## src/rtl/perf_counter_bank_if.sv

```systemverilog
// Bus bundle for perf_counter_bank: count controls, snapshot handshake and readout stream.
// The slave modport is the counter bank; the master modport is whoever drives it.
interface perf_counter_bank_if #(
    parameter int unsigned NUM_CH    = 8,
    parameter int unsigned CNT_WIDTH = 32
);
    localparam int unsigned CH_W = (NUM_CH > 1) ? $clog2(NUM_CH) : 1;

    logic                 enable;
    logic [NUM_CH-1:0]    event_i;
    logic                 clear;
    logic                 snap_req;
    logic                 snap_ready;
    logic                 out_valid;
    logic                 out_ready;
    logic [CH_W-1:0]      out_ch;
    logic [CNT_WIDTH-1:0] out_data;
    logic                 out_ovf;
    logic                 out_last;
    logic [NUM_CH-1:0]    ovf;

    modport master (
        output enable, event_i, clear, snap_req, out_ready,
        input  snap_ready, out_valid, out_ch, out_data, out_ovf, out_last, ovf
    );

    modport slave (
        input  enable, event_i, clear, snap_req, out_ready,
        output snap_ready, out_valid, out_ch, out_data, out_ovf, out_last, ovf
    );
endinterface

```

## src/rtl/perf_counter_bank.sv

```systemverilog
// Bank of per-channel event counters with sticky overflow flags. A snapshot copies all
// counters into shadow registers, which are then streamed out one channel per handshake.
module perf_counter_bank #(
    parameter int unsigned NUM_CH        = 8,
    parameter int unsigned CNT_WIDTH     = 32,
    parameter bit          SATURATE      = 1'b1,
    parameter bit          CLEAR_ON_SNAP = 1'b0
) (
    input logic                clk,
    input logic                rst,
    perf_counter_bank_if.slave bus
);
    localparam int unsigned CH_W = (NUM_CH > 1) ? $clog2(NUM_CH) : 1;
    localparam logic [CH_W-1:0] LAST_CH = CH_W'(NUM_CH - 1);

    typedef enum logic [0:0] {StIdle, StStream} state_e;

    state_e               state_q, state_d;
    logic [CH_W-1:0]      ch_q, ch_d;
    logic [CNT_WIDTH-1:0] cnt_q    [NUM_CH];
    logic [CNT_WIDTH-1:0] cnt_d    [NUM_CH];
    logic [NUM_CH-1:0]    ovf_q, ovf_d;
    logic [CNT_WIDTH-1:0] sh_cnt_q [NUM_CH];
    logic [NUM_CH-1:0]    sh_ovf_q;
    logic                 capture;
    logic                 last;

    assign capture = (state_q == StIdle) && bus.snap_req;
    assign last    = (state_q == StStream) && (ch_q == LAST_CH);

    // Live counter next state: optional snapshot clear, then the increment, then clear.
    always_comb begin
        for (int k = 0; k < NUM_CH; k++) begin
            cnt_d[k] = (capture && CLEAR_ON_SNAP) ? '0 : cnt_q[k];
            ovf_d[k] = (capture && CLEAR_ON_SNAP) ? 1'b0 : ovf_q[k];
            if (bus.enable && bus.event_i[k]) begin
                if (&cnt_d[k]) begin
                    ovf_d[k] = 1'b1;
                    if (!SATURATE) begin
                        cnt_d[k] = '0;
                    end
                end else begin
                    cnt_d[k] = cnt_d[k] + CNT_WIDTH'(1);
                end
            end
            if (bus.clear) begin
                cnt_d[k] = '0;
                ovf_d[k] = 1'b0;
            end
        end
    end

    always_comb begin
        state_d = state_q;
        ch_d    = ch_q;
        unique case (state_q)
            StIdle: begin
                if (bus.snap_req) begin
                    state_d = StStream;
                    ch_d    = '0;
                end
            end
            StStream: begin
                if (bus.out_ready) begin
                    if (last) begin
                        state_d = StIdle;
                    end else begin
                        ch_d = ch_q + CH_W'(1);
                    end
                end
            end
            default: state_d = StIdle;
        endcase
    end

    always_ff @(posedge clk) begin
        if (!rst) begin
            state_q  <= StIdle;
            ch_q     <= '0;
            cnt_q    <= '{default: '0};
            ovf_q    <= '0;
            sh_cnt_q <= '{default: '0};
            sh_ovf_q <= '0;
        end else begin
            state_q <= state_d;
            ch_q    <= ch_d;
            cnt_q   <= cnt_d;
            ovf_q   <= ovf_d;
            // Shadows hold the pre-increment values seen in the capture cycle.
            if (capture) begin
                sh_cnt_q <= cnt_q;
                sh_ovf_q <= ovf_q;
            end
        end
    end

    always_comb begin
        bus.snap_ready = (state_q == StIdle);
        bus.out_valid  = (state_q == StStream);
        bus.out_last   = last;
        bus.out_ch     = ch_q;
        bus.out_data   = sh_cnt_q[ch_q];
        bus.out_ovf    = sh_ovf_q[ch_q];
        bus.ovf        = ovf_q;
    end
endmodule
```

## src/flat_wrapper.sv

```systemverilog
// flat-port wrapper written by rule: the top's interface ports become plain ports
module perf_counter_bank_flat 
#(
    parameter int unsigned NUM_CH        = 8,
    parameter int unsigned CNT_WIDTH     = 32,
    parameter bit          SATURATE      = 1'b1,
    parameter bit          CLEAR_ON_SNAP = 1'b0
)
  (clk, rst, bus_enable, bus_event_i, bus_clear, bus_snap_req, bus_out_ready, bus_snap_ready, bus_out_valid, bus_out_ch, bus_out_data, bus_out_ovf, bus_out_last, bus_ovf);
  perf_counter_bank_if #(.NUM_CH(NUM_CH), .CNT_WIDTH(CNT_WIDTH)) bus_i ();
  input logic clk;
  input logic rst;
  input wire logic [$bits(bus_i.enable)-1:0] bus_enable;
  input wire logic [$bits(bus_i.event_i)-1:0] bus_event_i;
  input wire logic [$bits(bus_i.clear)-1:0] bus_clear;
  input wire logic [$bits(bus_i.snap_req)-1:0] bus_snap_req;
  input wire logic [$bits(bus_i.out_ready)-1:0] bus_out_ready;
  output wire logic [$bits(bus_i.snap_ready)-1:0] bus_snap_ready;
  output wire logic [$bits(bus_i.out_valid)-1:0] bus_out_valid;
  output wire logic [$bits(bus_i.out_ch)-1:0] bus_out_ch;
  output wire logic [$bits(bus_i.out_data)-1:0] bus_out_data;
  output wire logic [$bits(bus_i.out_ovf)-1:0] bus_out_ovf;
  output wire logic [$bits(bus_i.out_last)-1:0] bus_out_last;
  output wire logic [$bits(bus_i.ovf)-1:0] bus_ovf;
  assign bus_i.enable = bus_enable;
  assign bus_i.event_i = bus_event_i;
  assign bus_i.clear = bus_clear;
  assign bus_i.snap_req = bus_snap_req;
  assign bus_i.out_ready = bus_out_ready;
  assign bus_snap_ready = bus_i.snap_ready;
  assign bus_out_valid = bus_i.out_valid;
  assign bus_out_ch = bus_i.out_ch;
  assign bus_out_data = bus_i.out_data;
  assign bus_out_ovf = bus_i.out_ovf;
  assign bus_out_last = bus_i.out_last;
  assign bus_ovf = bus_i.ovf;
  perf_counter_bank #(.NUM_CH(NUM_CH), .CNT_WIDTH(CNT_WIDTH), .SATURATE(SATURATE), .CLEAR_ON_SNAP(CLEAR_ON_SNAP)) u_core (.clk(clk), .rst(rst), .bus(bus_i));
endmodule
```

## config.mk

```make
export PLATFORM = ihp-sg13g2
export DESIGN_NAME = perf_counter_bank_flat
export DESIGN_NICKNAME = d
export VERILOG_FILES = /design/src/rtl/perf_counter_bank_if.sv /design/src/rtl/perf_counter_bank.sv /design/src/flat_wrapper.sv
export SDC_FILE = /design/constraint.sdc
export NUM_CORES = 1
export LEC_CHECK = 0
export BUFFER_PORTS_ARGS = -buffer_cell sg13g2_buf_4
export CORE_MARGIN = 20
export CORE_UTILIZATION = 30
export DETAILED_ROUTE_END_ITERATION = 16
export GPL_TIMING_DRIVEN = 0
export PLACE_DENSITY = 0.55
export SLEW_MARGIN = 5
export SYNTH_ARGS = -nofsm -noshare
export SYNTH_HDL_FRONTEND = slang
export SYNTH_SLANG_ARGS = --single-unit
export TNS_END_PERCENT = 5
```

## constraint.sdc

```tcl
create_clock -name clk -period 1.9 [get_ports clk]
set_input_delay 0.095 -clock clk [delete_from_list [all_inputs] [get_ports clk]]
set_output_delay 0.095 -clock clk [all_outputs]
set_load 0.005 [all_outputs]
```

==> PnR_summary.wiki, run 1 <==
{| class="wikitable"
! Metric !! Value
|-
| Mean instance size in the synthesized netlist || 17.6 sq um
|-
| Max-slew violation count || 0
|-
| Combinational power share || 0.038
|-
| Number of clock sinks seen by CTS || 532
|-
| TritonCTS clock tree || done
|-
| TAP cells || 0
|-
| Max-fanout violation count || 1
|-
| Largest net degree at the start of global routing || 17
|-
| Port Buffers || 57
|-
| Multi-input gate area || 23,000 sq um
|-
| Seq cells post-synth || 532
|-
| Skew-Pair Late Insertion Delay || roughly 350 ps
|-
| Total CTS buffers || between 80 and 90
|-
| Endpoint arrival time on the critical path || 2040 ps
|-
| Required time of the critical path || 2130 ps
|-
| Deepest level of the CTS H-tree || 4
|-
| Clock-pin transition on the worst setup and hold timing paths || 30 ps
|-
| # nets final || 3,872
|-
| Hold Vio Cnt, Final || 0
|-
| Clock root buffer || buf_16
|-
| Fill cell count || 11,100
|-
| Count of warnings emitted by yosys || 1
|-
| Setup clock skew after layout || approximately 12 ps
|-
| Die outline area || around 210,000 sq um
|-
| Final Non-Filler Cells || 3,870
|-
| Pre-CTS worst setup slack || -959 ps
|-
| Sequential cell area || roughly 26,000 sq um
|-
| First drt pass iteration count || 5
|-
| Core region area || 175,000 sq um
|-
| Overall power after layout || 27.4 mW
|-
| Vertical die dimension || between 400 and 500 um
|-
| Internal Pwr Total || around 23 mW
|-
| Post-Place Cells || 3,762
|-
| Number of endpoints failing setup at the final stage || 0
|-
| Sequential-to-total area share from yosys stat || 0.489
|-
| Seq pwr share || 0.555
|-
| Maximum clock path buffer count || 3
|-
| Total Routed Length || 140,000 um
|-
| Count of antenna diodes in the layout || 0
|-
| Max-cap violation count || 0
|-
| I/O pin cnt || 61
|-
| Final core occ || 0.365
|-
| Half-perimeter wire length of the detailed placement result || 114,000 um
|-
| DRC Markers || 0
|-
| Final worst-path setup slack || 86.7 ps
|-
| Final RePlAce weighted congestion || 0.482
|-
| Clock power frac || 0.408
|-
| Post-DR wirelength/cell || roughly 36 um
|-
| Number of nets with antenna violations after detailed routing || 0
|-
| Violations in the final reports || fanout limit
|-
| Cell Rows || between 100 and 150
|-
| Total congestion overflow after global routing || 0
|-
| Peak VDD IR || between 20 and 30 mV
|-
| Initial standard-cell utilization of the core || 0.304
|-
| Vias in the first global route || 23,000
|-
| Achievable clock frequency || 551 MHz
|-
| Top FF cell, synth || dfrbpq_1
|-
| Final worst-path cycle share || 0.954
|-
| Critical Path End Type || flop
|-
| Post-Route Setup TNS || 0 ps
|-
| Aggregate global-route resource usage || 0.0839
|-
| Internal reg-to-reg setup slack || 90 ps
|-
| Worst min-delay path category || input port to flop
|-
| Cells after Synth || 3,025
|-
| Wire length of the first global-routing pass || roughly 200,000 um
|-
| Run status || finished with violations
|-
| Detail-routed via count per cell || 5.94
|-
| Area Overhead vs Synth || 19.8%
|-
| Category of the critical setup timing path || flop to flop
|-
| Crit path launch type || flop
|-
| Cell Pwr Density || 429 nW/um^2
|-
| Cell leakage power || about 7300 nW
|-
| Fraction of power spent switching nets || 0.161
|-
| Maximum fanout along the worst path || 8
|-
| Initial drt markers || between 1,000 and 1,500
|-
| Count of distinct cell types in the synthesized netlist || 35
|-
| Slew margin rel. || 0.807
|-
| Shortest clock period the worst path allows after layout || 1810 ps
|-
| Antenna violations before repair || 2
|-
| X dimension of the die || 461 um
|-
| Net switching component of the power || 4.41 mW
|-
| Ratio of cells with drive above 1 in the final layout || 0.109
|-
| Via Count || 23,000
|-
| Tightest Pin Transition || 484 ps
|-
| Cell area after synthesis || 53,300 sq um
|-
| Setup repair after global routing missed its margin || false
|}
## power by group through the flow
stage | registers (mW) | logic, mW | clock network (mW)
2_1_floorplan | 15.3 | 0.604 | 0
3_3_place_gp | 15.3 | 0.887 | 0
3_5_place_dp | 15.3 | 0.999 | 0
4_1_cts | 15.2 | 1.02 | 11.2
5_1_grt | 15.2 | 1.12 | 11.6
6_report | 15.2 | 1.03 | 11.2
## state kept, by name (all words and copies together) (netlist names)
name                  count
u_core.cnt_q            256
u_core.sh_cnt_q         256
u_core.bus.ovf            8
u_core.sh_ovf_q           8
u_core.bus.out_ch         3
u_core.bus.out_valid      1
## cells in the mapped netlist (2+ instances only)
library cell  count  area share
nor2_2            2     0.00041
or3_1            82       0.020
o21ai_1         200       0.034
nand3b_1          6      0.0014
mux2_1          298        0.10
buf_4            18      0.0049
nand2b_1          6      0.0010
buf_8            13      0.0058
nor3_1          115       0.020
and3_1           23      0.0055
nand4_1          72       0.015
or2_1            18      0.0031
or4_1            15      0.0041
dfrbpq_1        532        0.49
a21o_1            3     0.00072
a21oi_1         146       0.025
buf_1           226       0.031
and4_1           32      0.0087
nor4_2           11      0.0045
xnor2_1           9      0.0025
buf_2           166       0.028
nor4_1           45      0.0092
inv_1            96      0.0098
nand2_1         195       0.027
nor3_2            4      0.0012
nand3_1          69       0.012
a221oi_1          6      0.0016
mux4_1           66       0.047
nor2_1          180       0.025
nor2b_1           8      0.0014
and2_1          359       0.061
## logic make-up after synthesis
family | after synthesis | synth area share
flops | 532 | 0.489
mux | 364 | 0.149
buf+inv | 519 | 0.0795
other cells | 1 | 0.000136
compound gates | 356 | 0.0615
simple gates | 1243 | 0.218
xor+xnor | 10 | 0.00272
## routing by layer
metal	up-vias	GRT usage	wire [um]
Metal2	10600	0.190	68400
Metal4	14	0.00320	4340
Metal3	462	0.147	67300
Metal5	-	0	90
Metal1	11900	-	-
## layout make-up
| cell class | instances | share of cell area |
|---|---|---|
| Multi-Input combinational cell | 1973 | 0.360 |
| Inverter | 96 | 0.00822 |
| Clock buffer | 97 | 0.0689 |
| Tie cell | 532 | 0.0605 |
| Buffer | 422 | 0.0586 |
| Clock inverter | 1 | 0.000171 |
| Sequential cell | 532 | 0.408 |
| Timing Repair Buffer | 217 | 0.0350 |
## path summary, 6_finish.rpt
path | cells after the start | startpoint | endpoint
worst min register to register | 2 | u_core.cnt_q[155]$_SDFFE_PP0P_ | u_core.cnt_q[155]$_SDFFE_PP0P_
worst max register to register | 9 | u_core.bus.out_valid$_SDFF_PN0_ | u_core.sh_cnt_q[89]$_SDFFE_PN0P_
worst min-delay path | 5 | bus_event_i[2] | u_core.cnt_q[185]$_SDFFE_PP0P_
worst max-delay path | 9 | u_core.bus.out_valid$_SDFF_PN0_ | u_core.sh_cnt_q[89]$_SDFFE_PN0P_
## cells in the final DEF (no fill, tap or decap), types with 2 or more instances in the layout
cell           netlist  routed
nor2_1             180     180
tiehi                1     532
buf_16               0      97
nand3b_1             6       6
mux2_1             298     298
dfrbpq_1           532     531
buf_1              226     330
nand2b_1             6       6
and3_1              23      23
nor3_1             115     115
o21ai_1            200     200
buf_2              166     196
a21oi_1            146     146
mux4_1              66      66
or4_1               15      15
nand4_1             72      72
buf_8               13      16
dlygate4sd3_1        0       8
nor3_2               4       4
nand3_1             69      69
xnor2_1              9       9
and2_1             359     359
buf_4               18      89
or2_1               18      18
nor2_2               2       2
and4_1              32      32
inv_1               96      95
a221oi_1             6       6
or3_1               82      82
nor4_2              11      12
nand2_1            195     195
a21o_1               3       3
nor2b_1              8       8
nor4_1              45      44
## metrics by stage
stage | hold slack, ps | cell area (sq um)
3_5_place_dp | 289 | 59100
3_3_place_gp | 281 | 58000
4_1_cts | 39.3 | 63700
2_1_floorplan | 223 | 57100
5_1_grt | 69.8 | 63800
6_report | 110 | 63800
## repair_timing
| action | 4_1_cts | 5_1_grt |
|---|---|---|
| gates resized for setup | 42 | 27 |
| hold buffers | 8 | 0 |
| pin swaps | 0 | 1 |
| setup buffers | 3 | 0 |
| setup endpoints to repair | 242 | 259 |
| endpoints found under the hold margin | 11 | 0 |
## worst max-delay path, cell delays in order (launching register included)
cell and delay [ps]:
dfrbpq_1 260, buf_1 190, inv_2 110, nand2_1 50
buf_2 110, buf_2 210, buf_2 170, buf_1 290
mux2_1 230, and2_1 70
(Power assumes the default switching activity.)
==> run 2, diff against run 1 <==
clock period = 2.25 ns   (was 1.9 ns; I/O delays follow)
==> PnR_summary.wiki, run 2 (synthesized netlist as in run 1, its figures left out) <==
{| class="wikitable"
! Metric !! Value
|-
| Endpoint arrival time on the critical path || 2000 ps (-40 ps)
|-
| Worst min-delay path category || input port to flop
|-
| Crit path launch type || flop
|-
| Aggregate global-route resource usage || 0.0837 (-0.000121)
|-
| Area Overhead vs Synth || 19.5%
|-
| Vias in the first global route || 23,000 (-0.14%)
|-
| Number of post-CTS setup repair buffers || 0 (-3)
|-
| Final RePlAce weighted congestion || 0.482 (unchanged)
|-
| Final worst-path cycle share || 0.937
|-
| Wire length of the first global-routing pass || 196,000 um (-0.14%)
|-
| Max-slew violation count || 0 (unchanged)
|-
| Fraction of power spent switching nets || 0.161 (about the same)
|-
| Worst path top cell family by delay || buffers and inverters
|-
| Seq pwr share || 0.555 (about the same)
|-
| Setup repair after global routing missed its margin || false
|-
| Tightest Pin Transition || 566 ps (+81.3 ps)
|-
| Initial drt markers || 1,270 (-0.55%)
|-
| Commonest non-fill, non-tap cell in the layout || tiehi
|-
| Initial standard-cell utilization of the core || 0.304 (unchanged)
|-
| Category of the critical setup timing path || flop to primary output
|-
| Area of placed instances || 59,100 sq um (unchanged)
|-
| Number of endpoints failing setup at the final stage || 0 (unchanged)
|-
| Run status || finished with violations
|-
| Achievable clock frequency || ~470 MHz
|-
| TritonCTS clock tree || done
|-
| Antenna violations before repair || 2 (unchanged)
|-
| Largest net degree at the start of global routing || 17 (unchanged)
|-
| Final core occ || 0.364 (-0.000922)
|-
| Violations in the final reports || fanout limit
|-
| Number of nets with antenna violations after detailed routing || 0 (unchanged)
|-
| Clock power frac || 0.408 (about the same)
|-
| Cell leakage power || 7280 nW (about the same)
|-
| Cell Pwr Density || 363 nW/um^2 (-15%)
|-
| Post-Route Setup TNS || 0 ps (unchanged)
|-
| DRC Markers || 0 (unchanged)
|-
| X dimension of the die || 461 um (unchanged)
|-
| Internal Pwr Total || 19.4 mW (-16%)
|-
| Via Count || 23,000 (-0.13%)
|-
| Core region area || 175,000 sq um (unchanged)
|-
| Total congestion overflow after global routing || 0 (unchanged)
|-
| Combinational power share || 0.037 (about the same)
|-
| Total Routed Length || 140,000 um (-0.11%)
|-
| Shortest clock period the worst path allows after layout || 2110 ps
|-
| Deepest level of the CTS H-tree || 4 (unchanged)
|-
| Number of clock sinks seen by CTS || 532 (unchanged)
|-
| # nets final || 3,869 (-0.077%)
|-
| Maximum fanout along the worst path || 8 (unchanged)
|-
| Peak VDD IR || 22.4 mV (-18%)
|-
| Vertical die dimension || 461 um (unchanged)
|-
| Required time of the critical path || 2140 ps (about the same)
|-
| TAP cells || 0 (unchanged)
|-
| Detail-routed via count per cell || 5.93 (-0.26%)
|-
| Critical Path End Type || primary output
|-
| Critical path, cell by cell || buf_1 -> buf_1 -> buf_4 -> mux4_1 -> mux2_1 -> buf_4
|-
| Biggest registers after layout || u_core.cnt_q: 256 flops, u_core.sh_cnt_q: 256 flops
|-
| I/O pin cnt || 61 (unchanged)
|-
| Internal reg-to-reg setup slack || 190 ps (+100 ps)
|-
| Max-fanout violation count || 2 (+1)
|-
| Clock root buffer || buf_16
|-
| Hold Vio Cnt, Final || 0 (unchanged)
|-
| Slew margin rel. || 0.774 (-0.0324)
|-
| Post-Place Cells || 3,762 (unchanged)
|-
| Post-DR wirelength/cell || 36.1 um (-0.24%)
|-
| Combined buffer and inverter count along the critical path || 4 (-2)
|-
| Half-perimeter wire length of the detailed placement result || 114,000 um (unchanged)
|-
| Max-cap violation count || 0 (unchanged)
|-
| Fill cell count || 11,100 (+0.081%)
|-
| Slowest library cell on the worst path || mux4_1
|-
| Biggest cell delay along the critical path || 350 ps (+60 ps)
|-
| Maximum clock path buffer count || 3 (unchanged)
|-
| Die outline area || 213,000 sq um (unchanged)
|-
| Total CTS buffers || 84 (unchanged)
|-
| Port Buffers || 57 (unchanged)
|-
| Commonest cells after routing, fill and taps aside || 532 x tiehi, 531 x dfrbpq_1, 359 x and2_1
|-
| Hold WS || 129 ps (+19.2 ps)
|-
| Final Non-Filler Cells || 3,875 (+0.13%)
|-
| Net switching component of the power || 3.72 mW (-16%)
|-
| Ratio of cells with drive above 1 in the final layout || 0.100 (-0.00845)
|-
| Cell Rows || 110 (unchanged)
|-
| Skew-Pair Late Insertion Delay || 350 ps (about the same)
|-
| First drt pass iteration count || 5 (unchanged)
|-
| Layout Cell Area excl Fill || 63,700 sq um (-0.25%)
|-
| Clock-pin transition on the worst setup and hold timing paths || 20 ps (about the same)
|-
| Setup clock skew after layout || 10.9 ps (-1.26 ps)
|}
run 2: changes by cell type in the layout (fill, tap and decap cells not counted), sizes merged:
cell,change
antennanp,+8
buf,-3
run 2: worst paths after layout:
path                            cells after the start                          endpoint                              start
worst min register to register                      2    u_core.cnt_q[155]$_SDFFE_PP0P_     u_core.cnt_q[155]$_SDFFE_PP0P_
worst max-delay path                                6                   bus_out_data[0]  u_core.bus.out_ch[0]$_SDFFE_PN0P_
worst min-delay path                                5    u_core.cnt_q[185]$_SDFFE_PP0P_                     bus_event_i[2]
worst max register to register                     11  u_core.sh_cnt_q[21]$_SDFFE_PN0P_    u_core.bus.out_valid$_SDFF_PN0_
run 2: cell type report:
class,count,area [sq um],area share
multi-input cells,1973,23000,0.361
repair buffers,214,2070,0.0326
diodes,8,43.5,0.000684
plain buffers,422,3710,0.0582
clock buffers,97,4400,0.0691
flip-flops and latches,532,26100,0.409
clock inverters,1,10.9,0.000171
tie cells,532,3860,0.0606
inverters,96,523,0.00821
run 2: through the flow:
step | setup WS, ps | power [mW]
2_1_floorplan | 857 | 13.4
3_3_place_gp | 99.3 | 13.7
3_5_place_dp | -626 | 13.8
4_1_cts | 2.23 | 23.2
5_1_grt | 9.37 | 23.6
6_report | 142 | 23.1
run 2: routing by layer:
metal	part of all wire	vias to the layer above	global-route usage	wire, um
Metal1	-	11900	-	-
Metal2	0.49	10600	0.189	68700
Metal3	0.48	435	0.146	67100
Metal4	0.029	4	0.00335	4050
Metal5	0.00037	-	0	52
run 2: worst min-delay path: stages:
cell      delay, ps
buf_4            70
nand4_1          60
nor4_2           70
nand3_1          50
a221oi_1         60
run 2: power groups by stage:
stage               Clock, mW  Combinational (mW)  Sequential, mW
global placement            0               0.749            12.9
global route             9.82               0.936            12.8
floorplan                   0               0.510            12.9
CTS                      9.47               0.855            12.8
finish                   9.42               0.861            12.8
detailed placement          0               0.843            12.9
run 2: repair_timing:
item / in CTS / in global routing
pin swaps: 0 / 0
hold buffers: 8 / 0
setup endpoints to repair: 44 / 46
gates resized for setup: 10 / 8
hold endpoints to repair: 11 / 0
